==> src/rtl/fetch_queue_stage_pkg.sv <==
// Shared pipeline types for the fetch/decode boundary.
package fetch_queue_stage_pkg;

    typedef logic [31:0] addr_t;
    typedef logic [31:0] instr_t;
    typedef logic        bool_t;
    typedef logic        clock_t;

    // Canonical no-op (addi x0, x0, 0); shown on the output whenever no entry is valid.
    localparam instr_t NOP = 32'h0000_0013;

    localparam int DEFAULT_FETCH_STRIDE = 4;

    // One fetched instruction together with the address it came from.
    typedef struct packed {
        addr_t  pc;
        instr_t instruction;
    } fetch_entry_t;

endpackage

==> src/rtl/fetch_queue_stage_if.sv <==
// Bus bundle between the fetch queue stage, instruction memory, execute (redirect) and decode.
interface fetch_queue_stage_if #(
    parameter int QUEUE_DEPTH = 4
);
    import fetch_queue_stage_pkg::*;

    bool_t                         jump_enable;
    addr_t                         jump_address;
    addr_t                         imem_address;
    instr_t                        imem_instruction;
    bool_t                         out_valid;
    bool_t                         out_ready;
    instr_t                        out_instruction;
    addr_t                         out_pc;
    logic [$clog2(QUEUE_DEPTH):0]  queue_count;

    // Fetch stage side.
    modport master (
        input  jump_enable, jump_address, imem_instruction, out_ready,
        output imem_address, out_valid, out_instruction, out_pc, queue_count
    );

    // Environment side: memory, execute and decode.
    modport slave (
        output jump_enable, jump_address, imem_instruction, out_ready,
        input  imem_address, out_valid, out_instruction, out_pc, queue_count
    );

endinterface

==> src/rtl/fetch_queue_stage_instruction_queue.sv <==
// Synchronous FIFO of fetch entries; flush clears it in one cycle and beats a push.
module instruction_queue
    import fetch_queue_stage_pkg::*;
#(
    parameter int DEPTH = 4
) (
    input  logic                       clk,
    input  logic                       reset_n,
    input  logic                       flush,
    input  logic                       push,
    input  fetch_entry_t               push_data,
    input  logic                       pop,
    output fetch_entry_t               head_data,
    output logic [$clog2(DEPTH):0]     count,
    output logic                       empty,
    output logic                       full
);

    localparam int PTR_W = $clog2(DEPTH);
    localparam int CNT_W = PTR_W + 1;
    localparam logic [CNT_W-1:0] DEPTH_C = CNT_W'(DEPTH);

    fetch_entry_t     mem_reg [DEPTH];
    logic [PTR_W-1:0] head_reg;
    logic [PTR_W-1:0] tail_reg;
    logic [CNT_W-1:0] count_reg;
    logic [CNT_W-1:0] count_next;
    logic             do_push;
    logic             do_pop;

    assign empty = (count_reg == '0);
    assign full  = (count_reg == DEPTH_C);
    assign count = count_reg;

    // A pop on an empty queue is dropped; a push into a full queue only lands when the head leaves.
    assign do_pop  = pop & ~empty;
    assign do_push = push & (~full | do_pop);

    // Head slot read straight out of storage, so the output changes only on a clock edge.
    assign head_data = mem_reg[head_reg];

    // Occupancy after this cycle's push/pop.
    always_comb begin
        count_next = count_reg;
        case ({do_push, do_pop})
            2'b10:   count_next = count_reg + CNT_W'(1);
            2'b01:   count_next = count_reg - CNT_W'(1);
            default: count_next = count_reg;
        endcase
    end

    // Pointer and occupancy registers; flush drops every entry.
    always_ff @(posedge clk) begin
        if (!reset_n) begin
            head_reg  <= '0;
            tail_reg  <= '0;
            count_reg <= '0;
        end else if (flush) begin
            head_reg  <= '0;
            tail_reg  <= '0;
            count_reg <= '0;
        end else begin
            if (do_push) tail_reg <= tail_reg + PTR_W'(1);
            if (do_pop)  head_reg <= head_reg + PTR_W'(1);
            count_reg <= count_next;
        end
    end

    // Entry storage; contents need no reset because count gates visibility.
    always_ff @(posedge clk) begin
        if (reset_n && !flush && do_push) begin
            mem_reg[tail_reg] <= push_data;
        end
    end

endmodule

==> src/rtl/fetch_queue_stage.sv <==
// Fetch stage: PC register feeding instruction memory, with a prefetch queue towards decode.
module fetch_queue_stage
    import fetch_queue_stage_pkg::*;
#(
    parameter int    QUEUE_DEPTH  = 4,
    parameter addr_t RESET_PC     = 32'h0,
    parameter int    FETCH_STRIDE = DEFAULT_FETCH_STRIDE
) (
    input  logic                 clk,
    input  logic                 reset_n,
    fetch_queue_stage_if.master  bus
);

    localparam addr_t STRIDE = addr_t'(FETCH_STRIDE);

    addr_t                        pc_reg;
    fetch_entry_t                 push_data;
    fetch_entry_t                 head_data;
    logic [$clog2(QUEUE_DEPTH):0] q_count;
    logic                         q_empty;
    logic                         q_full;
    logic                         pop;
    logic                         push;

    // Handshake: decode takes the head when present; fetch refills whenever a slot is or becomes free.
    assign pop       = ~q_empty & bus.out_ready;
    assign push      = ~bus.jump_enable & (~q_full | pop);
    assign push_data = '{pc: pc_reg, instruction: bus.imem_instruction};

    instruction_queue #(
        .DEPTH (QUEUE_DEPTH)
    ) u_queue (
        .clk       (clk),
        .reset_n   (reset_n),
        .flush     (bus.jump_enable),
        .push      (push),
        .push_data (push_data),
        .pop       (pop),
        .head_data (head_data),
        .count     (q_count),
        .empty     (q_empty),
        .full      (q_full)
    );

    // PC register: reset beats redirect, redirect beats sequential advance.
    always_ff @(posedge clk) begin
        if (!reset_n) begin
            pc_reg <= RESET_PC;
        end else if (bus.jump_enable) begin
            pc_reg <= bus.jump_address;
        end else if (push) begin
            pc_reg <= pc_reg + STRIDE;
        end
    end

    // Output side: head entry, masked to NOP / pc 0 when the queue is empty.
    always_comb begin
        bus.imem_address    = pc_reg;
        bus.out_valid       = ~q_empty;
        bus.out_instruction = q_empty ? NOP : head_data.instruction;
        bus.out_pc          = q_empty ? addr_t'(0) : head_data.pc;
        bus.queue_count     = q_count;
    end

endmodule

==> src/flat_wrapper.sv <==
// flat-port wrapper written by rule: the top's interface ports become plain ports
module fetch_queue_stage_flat import fetch_queue_stage_pkg::*;
#(
    parameter int    QUEUE_DEPTH  = 4,
    parameter addr_t RESET_PC     = 32'h0,
    parameter int    FETCH_STRIDE = DEFAULT_FETCH_STRIDE
)
  (clk, reset_n, bus_jump_enable, bus_jump_address, bus_imem_instruction, bus_out_ready, bus_imem_address, bus_out_valid, bus_out_instruction, bus_out_pc, bus_queue_count);
  fetch_queue_stage_if #(.QUEUE_DEPTH(QUEUE_DEPTH)) bus_i ();
  input  logic clk;
  input  logic reset_n;
  input wire logic [$bits(bus_i.jump_enable)-1:0] bus_jump_enable;
  input wire logic [$bits(bus_i.jump_address)-1:0] bus_jump_address;
  input wire logic [$bits(bus_i.imem_instruction)-1:0] bus_imem_instruction;
  input wire logic [$bits(bus_i.out_ready)-1:0] bus_out_ready;
  output wire logic [$bits(bus_i.imem_address)-1:0] bus_imem_address;
  output wire logic [$bits(bus_i.out_valid)-1:0] bus_out_valid;
  output wire logic [$bits(bus_i.out_instruction)-1:0] bus_out_instruction;
  output wire logic [$bits(bus_i.out_pc)-1:0] bus_out_pc;
  output wire logic [$bits(bus_i.queue_count)-1:0] bus_queue_count;
  assign bus_i.jump_enable = bus_jump_enable;
  assign bus_i.jump_address = bus_jump_address;
  assign bus_i.imem_instruction = bus_imem_instruction;
  assign bus_i.out_ready = bus_out_ready;
  assign bus_imem_address = bus_i.imem_address;
  assign bus_out_valid = bus_i.out_valid;
  assign bus_out_instruction = bus_i.out_instruction;
  assign bus_out_pc = bus_i.out_pc;
  assign bus_queue_count = bus_i.queue_count;
  fetch_queue_stage #(.QUEUE_DEPTH(QUEUE_DEPTH), .RESET_PC(RESET_PC), .FETCH_STRIDE(FETCH_STRIDE)) u_core (.clk(clk), .reset_n(reset_n), .bus(bus_i));
endmodule
==> config.mk <==
export PLATFORM = asap7
export DESIGN_NAME = fetch_queue_stage_flat
export DESIGN_NICKNAME = d
export VERILOG_FILES = /design/src/rtl/fetch_queue_stage_pkg.sv /design/src/rtl/fetch_queue_stage_if.sv /design/src/rtl/fetch_queue_stage_instruction_queue.sv /design/src/rtl/fetch_queue_stage.sv /design/src/flat_wrapper.sv
export SDC_FILE = /design/constraint.sdc
export NUM_CORES = 1
export LEC_CHECK = 0
export ABC_CLOCK_PERIOD_IN_PS = 940
export BUFFER_PORTS_ARGS = -buffer_cell BUFx3_ASAP7_75t_R
export CAP_MARGIN = 20
export CORE_ASPECT_RATIO = 1.25
export CORE_MARGIN = 1
export CORE_UTILIZATION = 57
export CORNER = TC
export CTS_CLUSTER_SIZE = 14
export DETAILED_ROUTE_END_ITERATION = 12
export PLACE_DENSITY = 0.85
export RECOVER_POWER = 50
export SLEW_MARGIN = 0
export SYNTH_ARGS = -nofsm -noshare
export SYNTH_HDL_FRONTEND = slang
export SYNTH_HIERARCHICAL = 1
export SYNTH_MINIMUM_KEEP_SIZE = 0
export SYNTH_SLANG_ARGS = --single-unit
==> constraint.sdc <==
# times in ps, capacitances in fF
create_clock -name clk -period 940 [get_ports clk]
set_clock_uncertainty 10 [all_clocks]
set_input_delay 141 -clock clk [delete_from_list [all_inputs] [get_ports clk]]
set_output_delay 141 -clock clk [all_outputs]
set_load 0.5 [all_outputs]
==> out/results.ini <==
[worst_hold_path]
hp-class = flop to flop
min_from = u_core/u_queue/mem_reg[2][51]$_DFFE_PP_
hold_end = u_core/u_queue/mem_reg[2][51]$_DFFE_PP_
hold_path_depth = 2

[clock_tree]
cts_tree = done
cts.reportedPaths.clkPinSlew_ps = 13
h-tree-depth = 1
cts_hold_buf = 0
post-cts-setup-buffers = 0
root_buffer = BUFx8
clk_latency_ps = 93
cts_inserted_buffers = 25
tritoncts_num_sinks = 297
cts_resized = 0
cts_max_path_buffers = 3

[die]
row_count = 80
io_pins = 168
core-area_um2 = 377
dieArea_um2 = 465
initial_core_util_pct = 57.8
dieHeight_um = 23.9
die_w_um = 19.5

[power]
intPower_uw = 747
sw_frac_of_total_pct = 25.0
leakagePower_nw = 215
p_switching_uw = 250
clockPowerShare_pct = 32.0
ir_worst_vdd_mv = 1.92
p_seq_share_pct = 48.6
p_per_area_mw_per_mm2 = 4310
pwr-share-comb_pct = 19.4

[placement]
place.detailed.hpwl_um = 2750
numPortBuffers = 167
gp_congestion = 0.535

[detailed_routing]
drtAntennaViolNets = 0
vias_per_cell = 7.87
wl_per_cell_um = 2.31
drt-total-wl_um = 4510
route.detailed.drc = 0
drtPass1Iterations = 4
drtIter0Drc = 422
vias = 15388

[grt]
grt_pass1_wl_um = 7090
gr-usage-all-layers_pct = 11.5
first_global_vias = 14184
grt_start_max_net_pins = 215
grt_overflow = 0

[setup_path]
cp_max_fo = 130
worstPathArrival_ps = 856
r2r_cells = 8
worst-setup-path-type = flop to flop
cp_slowest_cell = INVx1
worstReg2RegEnd = u_core/u_queue/mem_reg[1][22]$_DFFE_PP_
crit_chain = AND3x1, INVx1, AND2x2, OR2x2, OA211x2, BUFx6f, AND2x2, AO21x2
crit_top_cell = AND2x2
cpPeakStageDelay_ps = 189
critPathTopFamily = simple AND/OR/NAND/NOR gates
crit_buf_inv = 2
startpoint_type = flop
cp.required_ps = 1003
end_kind = flop
reg2reg_from = u_core/u_queue/count[0]$_SDFFE_PP0P_
regToRegSetupSlack_ps = 147
cp.depth = 8

[finish]
fin_nets = 1854
fillCellCount = 1924
syn_to_final_growth_pct = 6.26
insertedDiodeCount = 0
drive_above_1_share_pct = 31.6
largest_reg_flops = 256

[synth]
synthesis.nets = 1803
synth.yosys.seq_area_share_pct = 39.8
synth.top_cells.by_area = DFFHQNx1 40%, AO21x1 9.0%, AOI21x1 7.1%
yosysWarningCount = 34
ys_seq_elements = 297
synth_top_cell_area_share_pct = 39.8
synth_top_cell_by_area = DFFHQNx1
syn_area_per_cell_um2 = 0.126
syn_inst = 1735
syn_area_um2 = 218
ys_types = 34

[timing]
fmax_ghz = 1.26
period_minus_slack_ps = 793
slew-limit-headroom_pct = -26.9
slew_violations = 181
fin_crit_sh_pct = 84.3
final.setup.tns_ps = 0
whs_ps = 55.6
setup_violations = 0
rsz0062_at_grt = no
hold_violations = 0
timing_worst_slew_pin_value_ps = 406

[status]
outcome = finished, violations left
violations = slew limit

[job]
drv_cap = 0

==> metal layers <==
metal	wire length (µm)	GRT usage [%]	vias up
M7	0	0	-
M6	0	0	0
M5	102	2.03	0
M4	425	2.36	109
M3	2330	25.1	990
M2	1660	25.9	8294
M1	-	-	5995
==> Yosys cell counts (all sizes together) <==
library cell,count
OR2,13
AND4,4
OAI21,14
NAND2,147
AOI21,133
OR3,25
AO22,13
OA31,1
OA21,78
AO21,326
NOR2,11
INV,176
DFFHQN,297
AND3,143
OR4,20
XNOR2,5
XOR2,1
AND2,81
AND5,2
NOR3,2
OR5,3
AO221,4
BUF,150
OA211,73
AO32,13
==> placed cells by master, fill, tap and decap left out, types with 11 or more instances in the layout <==
| cell | synthesis | layout |
|---|---|---|
| BUFx3 | 18 | 133 |
| AND2x2 | 79 | 81 |
| OAI21x1 | 14 | 14 |
| NAND2x1 | 145 | 146 |
| OR3x1 | 25 | 25 |
| BUFx16f | 0 | 22 |
| INVx1 | 176 | 175 |
| NOR2x1 | 11 | 11 |
| AO21x2 | 101 | 101 |
| BUFx2 | 89 | 48 |
| DFFHQNx1 | 297 | 295 |
| AOI21x1 | 133 | 133 |
| OR2x2 | 13 | 13 |
| OA21x2 | 78 | 78 |
| OR4x1 | 20 | 20 |
| AND3x1 | 142 | 142 |
| AO32x1 | 13 | 13 |
| OA211x2 | 73 | 73 |
| AO22x1 | 13 | 13 |
| AO21x1 | 225 | 225 |
==> worst min-delay path, stage by stage, from the launching register on <==
cell      delay (ps)
DFFHQNx1          48
INVx1             10
AO21x1            21
==> power by group through the flow <==
stage	sequential [mW]	combinational, mW	clock (mW)
floorplan	0.492	0.172	0
global placement	0.494	0.191	0
detailed placement	0.495	0.194	0
CTS	0.485	0.194	0.319
global route	0.487	0.203	0.331
finish	0.485	0.193	0.319
==> how the worst max path moves through the flow <==
stage / startpoint / end / slack [ps]
after floorplan: bus_jump_enable / u_core/u_queue/mem_reg[2][23]$_DFFE_PP_ / 507
after CTS: u_core/u_queue/count[2]$_SDFFE_PP0P_ / u_core/u_queue/mem_reg[2][45]$_DFFE_PP_ / 259
final: u_core/u_queue/count[0]$_SDFFE_PP0P_ / u_core/u_queue/mem_reg[1][22]$_DFFE_PP_ / 147
after global placement: bus_jump_enable / u_core/u_queue/mem_reg[2][29]$_DFFE_PP_ / 228
after global routing: u_core/u_queue/count[0]$_SDFFE_PP0P_ / u_core/u_queue/mem_reg[1][21]$_DFFE_PP_ / 117
after detailed placement: bus_jump_enable / u_core/u_queue/mem_reg[2][29]$_DFFE_PP_ / 221
==> cell families (layout without fill, tap and decap cells) <==
family	count (synthesis)	count (layout)	share of synthesized area, %
AOI/OAI and AO/OA	655	655	31.1
and+or+nand+nor	451	451	18.5
buffers and inverters	326	386	10.2
DFF	297	297	39.8
xor gates and xnor gates	6	6	0.449
==> cell type report <==
class,instances,area (µm²),area share (%)
Timing Repair Buffer,174,15.0,6.46
Sequential cell,297,86.6,37.4
Clock buffer,35,8.31,3.59
Clock inverter,1,0.321,0.139
Inverter,176,7.71,3.33
Multi-Input combinational cell,1112,109,47.0
Tap cell,160,4.67,2.02
==> through the flow <==
stage / instance area (µm²) / worst slack [ps] / power, mW / utilization [%] / std cells
floorplan: 218 / 507 / 0.664 / - / 1735
global placement: 224 / 228 / 0.684 / 59.3 / 1919
detailed placement: 224 / 221 / 0.689 / 59.3 / 1919
CTS: 232 / 259 / 0.999 / 61.6 / 1955
global route: 231 / 117 / 1.02 / 61.4 / 1955
finish: 231 / 147 / 0.997 / 61.4 / 1955
Note: power is estimated with default switching activity, not from simulation.
